### config.mk
export PLATFORM = asap7
export DESIGN_NAME = dmem_port_adapter
export DESIGN_NICKNAME = d
export VERILOG_FILES = /design/src/rtl/dmem_port_adapter.sv
export SDC_FILE = /design/constraint.sdc
export NUM_CORES = 1
export LEC_CHECK = 0
export BUFFER_PORTS_ARGS = -buffer_cell BUFx2_ASAP7_75t_R
export CORE_ASPECT_RATIO = 0.9
export CORE_MARGIN = 1.5
export CORE_UTILIZATION = 46
export CORNER = WC
export DETAILED_ROUTE_END_ITERATION = 12
export HOLD_SLACK_MARGIN = 5.0
export PLACE_DENSITY = 0.81
export SLEW_MARGIN = 25
export SYNTH_ARGS = -nofsm -noshare
export SYNTH_HDL_FRONTEND = slang
export SYNTH_SLANG_ARGS = --single-unit
### constraint.sdc
# times in ps, capacitances in fF
create_clock -name clk -period 1350 [get_ports clk]
set_input_delay 135 -clock clk [delete_from_list [all_inputs] [get_ports clk]]
set_output_delay 135 -clock clk [all_outputs]
set_load 5 [all_outputs]
### src/rtl/dmem_port_adapter.sv
// dmem_port_adapter: registers one load/store request from the issue FSM,
// pulses the data-memory port masks for one cycle, formats load data, and
// drains in-flight accesses across a pipeline flush.
module dmem_port_adapter (
  input  logic        clk,
  input  logic        rst,
  input  logic        move_flush,
  input  logic        rqst_valid,
  input  logic        rqst_we,
  input  logic [31:0] rqst_addr,
  input  logic [2:0]  rqst_funct3,
  input  logic [31:0] rqst_wdata,
  output logic        dmem_resp,
  output logic [31:0] load_data,
  output logic [31:0] mem_addr,
  output logic [3:0]  mem_rmask,
  output logic [3:0]  mem_wmask,
  output logic [31:0] mem_wdata,
  input  logic [31:0] mem_rdata,
  input  logic        mem_resp
);

  typedef enum logic [2:0] {
    IDLE       = 3'd0,
    ISSUE      = 3'd1,
    WAIT       = 3'd2,
    DRAIN      = 3'd3,
    DRAIN_PEND = 3'd4
  } state_t;

  state_t      state;

  logic        req_we;
  logic [31:0] req_addr;
  logic [2:0]  req_funct3;
  logic [31:0] req_wdata;

  logic        pend_we;
  logic [31:0] pend_addr;
  logic [2:0]  pend_funct3;
  logic [31:0] pend_wdata;

  logic        start_issue;
  logic        src_we;
  logic [31:0] src_addr;
  logic [2:0]  src_funct3;
  logic [31:0] src_wdata;

  logic [31:0] rdata_shifted;
  logic [31:0] rdata_fmt;

  function automatic logic [3:0] byte_mask(input logic [2:0] f3, input logic [1:0] b);
    logic [3:0] m;
    case (f3[1:0])
      2'b00:   m = 4'b0001 << b;
      2'b01:   m = 4'b0011 << b;
      2'b10:   m = 4'b1111;
      default: m = 4'b0000;
    endcase
    return m;
  endfunction

  // Decide whether a new access issues next cycle and where it comes from
  // (direct request, or the request parked during a drain).
  always_comb begin
    start_issue = 1'b0;
    case (state)
      IDLE:       start_issue = rqst_valid && !move_flush;
      DRAIN:      start_issue = !move_flush && mem_resp && rqst_valid;
      DRAIN_PEND: start_issue = !move_flush && mem_resp;
      default:    start_issue = 1'b0;
    endcase
    if (state == DRAIN_PEND) begin
      src_we     = pend_we;
      src_addr   = pend_addr;
      src_funct3 = pend_funct3;
      src_wdata  = pend_wdata;
    end else begin
      src_we     = rqst_we;
      src_addr   = rqst_addr;
      src_funct3 = rqst_funct3;
      src_wdata  = rqst_wdata;
    end
  end

  // Address and store data follow the request register, so they hold until
  // the next issue overwrites it.
  assign mem_addr  = {req_addr[31:2], 2'b00};
  assign mem_wdata = req_wdata << {req_addr[1:0], 3'b000};

  // Completion is combinational with mem_resp; a flush in the same cycle wins.
  assign dmem_resp = ((state == ISSUE) || (state == WAIT)) && mem_resp && !move_flush;

  // Align returned data to the byte lane and extend per funct3.
  always_comb begin
    rdata_shifted = mem_rdata >> {req_addr[1:0], 3'b000};
    case (req_funct3)
      3'b000:  rdata_fmt = {{24{rdata_shifted[7]}}, rdata_shifted[7:0]};
      3'b100:  rdata_fmt = {24'd0, rdata_shifted[7:0]};
      3'b001:  rdata_fmt = {{16{rdata_shifted[15]}}, rdata_shifted[15:0]};
      3'b101:  rdata_fmt = {16'd0, rdata_shifted[15:0]};
      default: rdata_fmt = rdata_shifted;
    endcase
    load_data = (dmem_resp && !req_we) ? rdata_fmt : 32'd0;
  end

  // Transaction FSM with request/pending registers and one-cycle mask pulses.
  always_ff @(posedge clk) begin
    if (rst) begin
      state       <= IDLE;
      req_we      <= 1'b0;
      req_addr    <= 32'd0;
      req_funct3  <= 3'd0;
      req_wdata   <= 32'd0;
      pend_we     <= 1'b0;
      pend_addr   <= 32'd0;
      pend_funct3 <= 3'd0;
      pend_wdata  <= 32'd0;
      mem_rmask   <= 4'd0;
      mem_wmask   <= 4'd0;
    end else begin
      mem_rmask <= 4'd0;
      mem_wmask <= 4'd0;
      if (start_issue) begin
        req_we     <= src_we;
        req_addr   <= src_addr;
        req_funct3 <= src_funct3;
        req_wdata  <= src_wdata;
        if (src_we) mem_wmask <= byte_mask(src_funct3, src_addr[1:0]);
        else        mem_rmask <= byte_mask(src_funct3, src_addr[1:0]);
      end
      case (state)
        IDLE: begin
          if (start_issue) state <= ISSUE;
        end
        ISSUE, WAIT: begin
          if (move_flush)    state <= mem_resp ? IDLE : DRAIN;
          else if (mem_resp) state <= IDLE;
          else               state <= WAIT;
        end
        DRAIN: begin
          if (move_flush) begin
            state <= mem_resp ? IDLE : DRAIN;
          end else if (mem_resp) begin
            state <= start_issue ? ISSUE : IDLE;
          end else if (rqst_valid) begin
            pend_we     <= rqst_we;
            pend_addr   <= rqst_addr;
            pend_funct3 <= rqst_funct3;
            pend_wdata  <= rqst_wdata;
            state       <= DRAIN_PEND;
          end
        end
        DRAIN_PEND: begin
          if (move_flush) begin
            pend_we     <= 1'b0;
            pend_addr   <= 32'd0;
            pend_funct3 <= 3'd0;
            pend_wdata  <= 32'd0;
            state       <= mem_resp ? IDLE : DRAIN;
          end else if (mem_resp) begin
            state <= ISSUE;
          end
        end
        default: state <= IDLE;
      endcase
    end
  end

endmodule
==> run metrics, run 1 <==
status complete, no violations; top_reg_cell synth DFFHQNx1; Tightest Hold Check Type in2reg; crit start category flip-flop; All-Layer GR Usage around 8.6%; gpl congestion between 0.5 and 0.6; first-pass GRT wire length around 4500 um; YS warnings 1; setup TNS 0 ps; Hold Buf Count CTS 0; CTS root buffer BUFx4; worst path arrival time between 700 and 800 ps; Fin. Hold Viols 0; Rel. slew slack about a third; Final Util a little over half; DRC 0; largest net degree at the start of global routing 116; post-synth top area share between 30% and 40%; CTS tree built; max cap viols 0; Internal ~0.23 mW; M4 WL ~360 um; DIE WIDTH approximately 21 um; cts bufs inserted 17; DIE AREA ~390 sq um; Post-CTS Repair Setup Buffers 0; FILL cells between 1000 and 1500; Mapped Cells around 1000; Worst Slack Setup Final about 420 ps; Psw roughly 0.11 mW; Slew Viols, Final 0; pre-CTS setup slack roughly 560 ps; sequential power share a little over a third; diode count 0; Syn Std Cell Area roughly 130 sq um; worst vdd ir 0.760 mV; post-layout minimum cycle time 925 ps; vias per cell roughly 7.6; measured slew at the worst slew-check pin roughly 220 ps; Worst-Skew Late Latency around 120 ps; final net count between 1000 and 1500; routed vias ~9600; Leak between 1500 and 2000 nW; most frequent cell after synthesis DFFHQNx1; CP Max Fanout 33; CP endpoint kind output port; final setup vio count 0; Switching Share between 30 and 40%; share of cells above drive strength 1 between 40 and 50%; core area between 200 and 300 sq um; post-cts resize count 0; Critical Path RT 1215 ps; cell accounting for the most synthesized area DFFHQNx1; Initial Utilization 47.0%; Avg Inst Size Synth between 0.1 and 0.15 sq um; final instance area 146 sq um; Clock Tree Buf Depth 2; ranking of synthesized cells by area DFFHQNx1 33%, AOI211x1 8.6%, OA211x2 8.1%; Fmax achieved 1.08 GHz; kind of critical path reg2out; fin crit share about two thirds; number of I/O port buffers 207; Layout Area Growth over Synthesis 11.9%; PD cells ~2400 nW/um^2; DR iter-0 viols between 200 and 300; HPWL Detailed about 2100 um; CTS clk-pin slew, worst paths 24 ps; post-synthesis sequential area ratio between 30 and 40%; Clock Power Share between 30% and 40%; post-route total power between 0.3 and 0.4 mW; Boundary Pins between 200 and 250; clk_skew about 8.0 ps; Chip Height around 19 um; fraction of registers with async set/reset 0%; H-tree depth reported by CTS 4; register bit total from synthesis 147; M3 WL post-DR 1220 um; Post-synth top cells 147 x DFFHQNx1, 122 x BUFx2, 98 x NAND2x1, 95 x OA21x2, 91 x OA211x2; Placement Cell Area about 140 sq um; Remaining Overflow, GRT 0; count of unique library cells instantiated by Yosys 36; Combinational Power Share between 30% and 40%; RSZ-0062 raised after global routing no; drt total wl 2910 um; vias in the first global route around 8600; Sink Count around 150; routed length on M2 approximately 1200 um; Routed Antenna Nets 0; number of cell rows a little under 60; first-pass iteration count of the detailed router 4; DR WL/cell 2.29 um
==> power groups by stage <==
stage / combinational (mW) / sequential (mW) / clock, mW
3_3_place_gp: 0.107 / 0.129 / 0
4_1_cts: 0.110 / 0.126 / 0.107
2_1_floorplan: 0.0994 / 0.126 / 0
6_report: 0.112 / 0.126 / 0.106
3_5_place_dp: 0.109 / 0.129 / 0
5_1_grt: 0.117 / 0.127 / 0.110
==> flip-flops by register name (all words and copies together), names as in the netlist, 4 cells and up <==
signal and cells:
req_wdata 32, mem_rmask 4, pend_wdata 32, pend_addr 32
mem_wmask 4, req_addr 32
==> metrics by stage <==
| stage | hold slack [ps] | std cells |
|---|---|---|
| after global placement | 85.3 | 1228 |
| after floorplan | 82.5 | 1041 |
| after global routing | 62.3 | 1272 |
| after detailed placement | 84.7 | 1235 |
| final | 67.8 | 1272 |
| after CTS | 62.6 | 1266 |
==> logic make-up after synthesis <==
family | share of synthesized area [%]
and+or+nand+nor | 23.4
AOI/OAI and AO/OA | 31.4
other | 0.0336
xor gates and xnor gates | 0.123
buffers and inverters | 12.2
DFF | 32.9
==> per-layer routing <==
layer | GRT usage [%] | part of all wire [%]
M2 | 21.0 | 41
M7 | 0 | 0
M4 | 3.69 | 12
M6 | 0 | 0
M5 | 3.06 | 4.7
M3 | 14.9 | 42
==> worst max-delay path: stages, from the launching register on <==
cell	delay [ps]
DFFHQNx2	161
INVx1	93
BUFx2	88
AND2x2	72
AO22x1	48
AO21x1	92
OA21x2	63
BUFx2	43
==> path summary, 6_finish.rpt <==
kind / depth (start not counted) / end / slack (ps) / from
max: 7 / load_data[19] / 425 / req_addr[0]
min: 3 / state[1] / 68 / mem_resp
max reg2reg: 9 / req_wdata[7] / 719 / state[2]
min reg2reg: 1 / req_addr[21] / 85 / req_addr[21]
==> cells in the final DEF (no fill, tap or decap), drive strengths merged, types with 4 or more instances in the layout <==
cell type	instances
DFFHQN	147
AO22	17
OAI21	10
BUF	256
AND4	6
NAND2	99
AOI211	64
INV	71
OA211	91
AND2	57
OR3	4
AND3	87
OR2	7
NOR2	81
AO21	47
OA21	95
==> layout make-up <==
class / count / area, sq um / share of cell area [%]
Sequential cell: 147 / 42.9 / 29.4
Clock inverter: 7 / 0.671 / 0.460
Clock buffer: 24 / 5.15 / 3.53
Multi-Input combinational cell: 680 / 71.5 / 49.0
Tap cell: 116 / 3.38 / 2.32
Tie cell: 2 / 0.0875 / 0.0600
Inverter: 64 / 2.87 / 1.97
Timing Repair Buffer: 232 / 19.2 / 13.2
Power figures use the tool's default switching activity.
==> inputs of run 2 (changes only) <==
Settings changed: ABC_AREA set to 1, PLACE_DENSITY 0.81 to 0.84.
Clock period 1350 ps to 786 ps, I/O delays scaled along.
==> run 2 against run 1 <==
Synthesized cell count decreased by 1.1%. Sequential cell count stayed put. First-iteration DRC count down 26%. Die area decreased by 3.1%. Sequential share of layout area rose by 0.18 points. Non-clock buffer count shrank 1. Worst setup slack lost 380 ps. Clock-buffer cell count is 6 lower. Largest cell class unchanged.
==> run metrics, run 2 <==
status complete, no violations (unchanged); CP Max Fanout 38 (was 33); fin crit share between 90% and 100%; most frequent cells in the layout 213 x BUFx2, 152 x AOI21x1, 145 x DFFHQNx1 (was 214 x BUFx2, 144 x DFFHQNx1, 98 x NAND2x1); H-tree depth reported by CTS 4 (unchanged); clk_skew 8.54 ps (was 7.97 ps); Chip Height 18.7 um (was 19.0 um); final setup vio count 0 (unchanged); number of I/O port buffers 207 (unchanged); worst vdd ir 1.31 mV (was 0.760 mV); post-cts resize count 0 (unchanged); Leak 1810 nW (was 1980 nW); DR iter-0 viols 198 (was 268); DIE AREA 381 sq um (was 393 sq um); most frequent cell after synthesis AOI21x1 (was DFFHQNx1); count of unique library cells instantiated by Yosys 23 (was 36); crit-path max cell delay 124 ps (was 161 ps); share of cells above drive strength 1 36.2% (was 45.8%); HPWL Detailed 2040 um (was 2130 um); Tightest Hold Check Type in2reg (unchanged); Remaining Overflow, GRT 0 (unchanged); first-pass iteration count of the detailed router 4 (unchanged); measured slew at the worst slew-check pin 238 ps (was 217 ps); routed vias 9229 (was 9643); largest net degree at the start of global routing 85 (was 116); Critical Path RT 707 ps (was 1215 ps); most frequent CP cell NOR2x1 (was BUFx2); M4 WL 386 um (was 360 um); gpl congestion 0.582 (was 0.585); FILL cells 1377 (was 1361); post-synthesis sequential area ratio 34.2% (was 32.9%); Fmax achieved approximately 1.4 GHz; post-synth top area share 34.2% (was 32.9%); Cell Count, Final, Fillers Out 1284 (was 1272); post-layout minimum cycle time about 740 ps; Rel. slew slack 25.6% (was 32.2%); CTS root buffer BUFx4 (unchanged); DRC 0 (unchanged); Routed Antenna Nets 0 (unchanged); CTS clk-pin slew, worst paths 26 ps (was 24 ps); commonest non-fill, non-tap cell in the layout BUFx2 (unchanged); slowest CP cell DFFHQNx3 (was DFFHQNx2); kind of critical path reg2out (unchanged); diode count 0 (unchanged); Sink Count 147 (unchanged); PD cells 3290 nW/um^2 (was 2360 nW/um^2); WHS 13.0 ps (was 67.8 ps); M3 WL post-DR 1190 um (was 1220 um); max cap viols 0 (unchanged); final net count 1262 (was 1249); routed length on M2 1130 um (was 1190 um); CP endpoint kind output port (unchanged); Syn Std Cell Area 126 sq um (was 130 sq um); vias per cell 7.19 (was 7.58); YS warnings 1 (unchanged); Final Util 54.2% (was 52.6%); first-pass GRT wire length 4320 um (was 4490 um); crit start category flip-flop (unchanged); DIE WIDTH 20.4 um (was 20.7 um); fraction of registers with async set/reset 0% (unchanged); number of cell rows 57 (was 58); worst path arrival time 660 ps (was 790 ps); Post-Place Cells 1242 (was 1235); DR WL/cell 2.18 um (was 2.29 um); cts bufs inserted 17 (unchanged); top_reg_cell synth DFFHQNx1 (unchanged); critical path cell sequence INVx3 > AO21x1 > NOR2x1 > AOI21x1 > NOR2x1 > NOR2x1 > BUFx6f > BUFx4f > AOI21x1 > BUFx2 (was INVx1 > BUFx2 > AND2x2 > AO22x1 > AO21x1 > OA21x2 > BUFx2); ranking of synthesized cells by area DFFHQNx1 34%, AOI21x1 14%, AO21x1 9.5% (was DFFHQNx1 33%, AOI211x1 8.6%, OA211x2 8.1%); Layout Area Growth over Synthesis 15.5% (was 11.9%); core area 268 sq um (was 277 sq um); drt total wl 2800 um (was 2910 um); RSZ-0062 raised after global routing no (unchanged); Boundary Pins 210 (unchanged); setup TNS 0 ps (unchanged); Slew Viols, Final 0 (unchanged); Mapped Cells 1029 (was 1040); register bit total from synthesis 147 (unchanged); Post-synth top cells 152 x AOI21x1, 147 x DFFHQNx1, 136 x AO21x1, 108 x BUFx2, 103 x NAND2x1 (was 147 x DFFHQNx1, 122 x BUFx2, 98 x NAND2x1, 95 x OA21x2, 91 x OA211x2); Clock Tree Buf Depth 2 (unchanged); Avg Inst Size Synth 0.122 sq um (was 0.125 sq um); vias in the first global route 8462 (was 8613); Fin. Hold Viols 0 (unchanged); All-Layer GR Usage 8.68% (was 8.63%); cell accounting for the most synthesized area DFFHQNx1 (unchanged); Initial Utilization 46.9% (was 47.0%); Worst-Skew Late Latency 123 ps (about the same); CTS tree built (unchanged)
[run 2: metrics by stage]
step	total power [mW]	instance area, sq um	setup WS (ps)
2_1_floorplan	0.288	126	273
3_3_place_gp	0.307	136	194
3_5_place_dp	0.309	136	173
4_1_cts	0.477	143	36.7
5_1_grt	0.490	145	17.1
6_report	0.476	145	47.3
[run 2: repair_timing]
action | CTS | global route
endpoints found under the hold margin | 2 | 1
hold buffers | 2 | 1
setup buffers | 0 | 0
[run 2: logic make-up after synthesis]
group	Yosys count	share of synthesized area (%)
AOI/OAI and AO/OA	442	38.7
and+or+nand+nor	239	16.8
buffers and inverters	200	10.3
DFF	147	34.2
other	1	0.0349
[run 2: layout make-up]
cell class                 count  area, sq um  area share [%]
clock buffer                  18         3.81            2.63
clock inverter                14         3.16            2.18
inverter                      77         3.56            2.45
multi-input combinational    681         69.6            48.0
sequential                   147         42.9            29.6
tap                          114         3.32            2.29
tie                            2       0.0875          0.0604
timing repair buffer         231         18.4            12.7
[run 2: per-layer routing]
layer	GRT usage, %	up-vias	share of wire (%)
M1	-	3685	-
M2	21.6	4887	40
M3	14.9	576	42
M7	0	-	0
M4	4.16	81	14
M6	0	0	0
M5	2.22	0	3.2
[run 2: power by group]
group          switching (mW)  internal [mW]
sequential            0.00599          0.185
clock                  0.0811         0.0905
combinational          0.0647         0.0468
[run 2: worst paths after layout]
kind	start	to	slack [ps]	depth (start not counted)
setup / recovery	req_addr[0]	load_data[19]	47	10
hold / removal	rqst_funct3[0]	pend_funct3[0]	13	4
setup reg to reg	state[2]	mem_wmask[0]	212	10
hold reg to reg	pend_addr[18]	pend_addr[18]	76	1
[run 2: worst max-delay path, delay by kind of cell, from the launching register on]
family	cells	cell delay, ps
AO/OA/AOI/OAI	3	93
buffers and inverters	4	214
flip-flops	1	124
AND/OR/NAND/NOR	3	99
==> inputs of run 3 (changes only) <==
Settings changed: REMOVE_ABC_BUFFERS set to 1, SLEW_MARGIN 25 to 20.
Clock period 786 ps to 600 ps, I/O delays scaled along.
==> run 3 against run 2 <==
Sequential power up 30%. Highest routed layer unchanged. Die area unchanged. Non-clock buffer count up 78. Sequential share of layout area down 0.95 points. Critical path depth down 1. Largest power group unchanged. Critical endpoint is now load_data[22]. Register-to-register slack worse by 130 ps. Largest cell class unchanged. Core utilization up 1.8 points.
==> run metrics, run 3 (synthesis gave the netlist of run 2 again) <==
Critical Path RT 540 ps (was 707 ps); CP Max Fanout 8 (was 38); clk_skew 8.34 ps (was 8.54 ps); PD cells 4120 nW/um^2 (was 3290 nW/um^2); final net count 1340 (was 1262); DRC 0 (unchanged); worst path arrival time 533 ps (was 660 ps); fin crit share a little over nine tenths; CTS clk-pin slew, worst paths 23 ps (was 26 ps); Boundary Pins 210 (unchanged); Worst-Skew Late Latency 124 ps (was 123 ps); post-route total power 0.617 mW (was 0.476 mW); vias in the first global route 9239 (was 8462); vias per cell 7.07 (was 7.19); drt total wl 2900 um (was 2800 um); crit start category flip-flop (unchanged); RSZ-0062 raised after global routing yes (was no); R2R cell count 8 (was 10); Leak 1920 nW (was 1810 nW); Clock Tree Buf Depth 2 (unchanged); final setup vio count 0 (unchanged); first-pass GRT wire length 4540 um (was 4320 um); routed length on M2 1090 um (was 1130 um); diode count 0 (unchanged); M3 WL post-DR 1340 um (was 1190 um); Chip Height 18.7 um (unchanged); number of cell rows 57 (unchanged); Fmax achieved approximately 1.7 GHz; Placement Cell Area 136 sq um (about the same); Tightest Hold Check Type in2reg (unchanged); Fin. Hold Viols 0 (unchanged); H-tree depth reported by CTS 4 (unchanged); cts bufs inserted 17 (unchanged); DIE AREA 381 sq um (unchanged); All-Layer GR Usage 9.13% (was 8.68%); status complete, no violations (unchanged); measured slew at the worst slew-check pin 308 ps (was 238 ps); largest net degree at the start of global routing 95 (was 85); share of cells above drive strength 1 40.3% (was 36.2%); post-layout minimum cycle time just under 600 ps; CP endpoint kind output port (unchanged); pre-CTS setup slack 44.7 ps (was 173 ps); Rel. slew slack 3.79% (was 25.6%); kind of critical path reg2out (unchanged); most frequent CP cell NOR2x1 (unchanged); HPWL Detailed 1940 um (was 2040 um); gpl congestion 0.588 (was 0.582); DR WL/cell 2.13 um (was 2.18 um); final instance area 150 sq um (was 145 sq um); Slew Viols, Final 0 (unchanged); DR iter-0 viols 204 (was 198); Worst Slack Setup Final 7.41 ps (was 47.3 ps); Layout Area Growth over Synthesis 19.3% (was 15.5%); core area 268 sq um (unchanged); CTS tree built (unchanged); setup TNS 0 ps (unchanged); M4 WL 377 um (was 386 um); WHS 10.8 ps (was 13.0 ps); Remaining Overflow, GRT 0 (unchanged); Routed Antenna Nets 0 (unchanged); crit-path max cell delay 135 ps (was 124 ps); critical path cell sequence INVx6 > AO21x1 > NOR2x1 > AOI21x1 > NOR2x1 > NOR2x1 > BUFx6f > AOI21x1 > BUFx3 (was INVx3 > AO21x1 > NOR2x1 > AOI21x1 > NOR2x1 > NOR2x1 > BUFx6f > BUFx4f > AOI21x1 > BUFx2); Final Util 56.0% (was 54.2%); Hold Path Depth 4 (unchanged); worst vdd ir 1.63 mV (was 1.31 mV); routed vias 9627 (was 9229); commonest non-fill, non-tap cell in the layout BUFx2 (unchanged); number of I/O port buffers 207 (unchanged); Cell Count, Final, Fillers Out 1361 (was 1284); first-pass iteration count of the detailed router 4 (unchanged); Initial Utilization 46.9% (unchanged); max cap viols 0 (unchanged); Sink Count 147 (unchanged); Post-Place Cells 1246 (was 1242); DIE WIDTH 20.4 um (unchanged); most frequent cells in the layout 270 x BUFx2, 152 x AOI21x1, 145 x DFFHQNx1 (was 213 x BUFx2, 152 x AOI21x1, 145 x DFFHQNx1); CTS root buffer BUFx4 (unchanged); slowest CP cell DFFHQNx3 (unchanged)
run 3: power breakdown:
part / internal (mW) / leakage, nW / switching, mW
registers: 0.243 / 385 / 0.00728
clock network: 0.110 / 96.3 / 0.0989
logic: 0.0680 / 1430 / 0.0880
run 3: final cells by class:
class,instances,area [sq um]
Multi-Input combinational cell,681,69.7
Tie cell,2,0.0875
Clock buffer,20,3.76
Fill cell,1309,118
Tap cell,114,3.32
Timing Repair Buffer,309,24.5
Clock inverter,11,1.74
Inverter,77,3.73
Sequential cell,147,42.9
run 3: timing repair:
| item | in CTS | in global routing |
|---|---|---|
| hold buffers | 71 | 0 |
| hold endpoints to repair | 132 | 0 |
| pin swaps | 2 | 5 |
| resized for setup | 33 | 14 |
| setup buffers | 7 | 3 |
| endpoints found under the setup margin | 45 | 34 |
| gates cloned | 1 | 0 |
run 3: path summary, 6_finish.rpt:
path	start	endpoint	slack [ps]
max reg2reg	state[0]	mem_rmask[3]	80
min	rqst_addr[0]	pend_addr[0]	11
max	req_addr[0]	load_data[22]	7
min reg2reg	pend_addr[19]	pend_addr[19]	77
run 3: critical path: cells and delay by family (launching register included):
kind / cells / cell delay, ps
flops: 1 / 135
buf+inv: 3 / 111
compound gates: 3 / 77
simple gates: 3 / 82
run 3: layer usage:
metal | GRT usage (%) | part of all wire, % | vias to the layer above
M2 | 20.5 | 38 | 5095
M7 | 0 | 0 | -
M5 | 2.45 | 3.1 | 0
M4 | 3.81 | 13 | 97
M3 | 17.9 | 46 | 595
M6 | 0 | 0 | 0
M1 | - | - | 3840
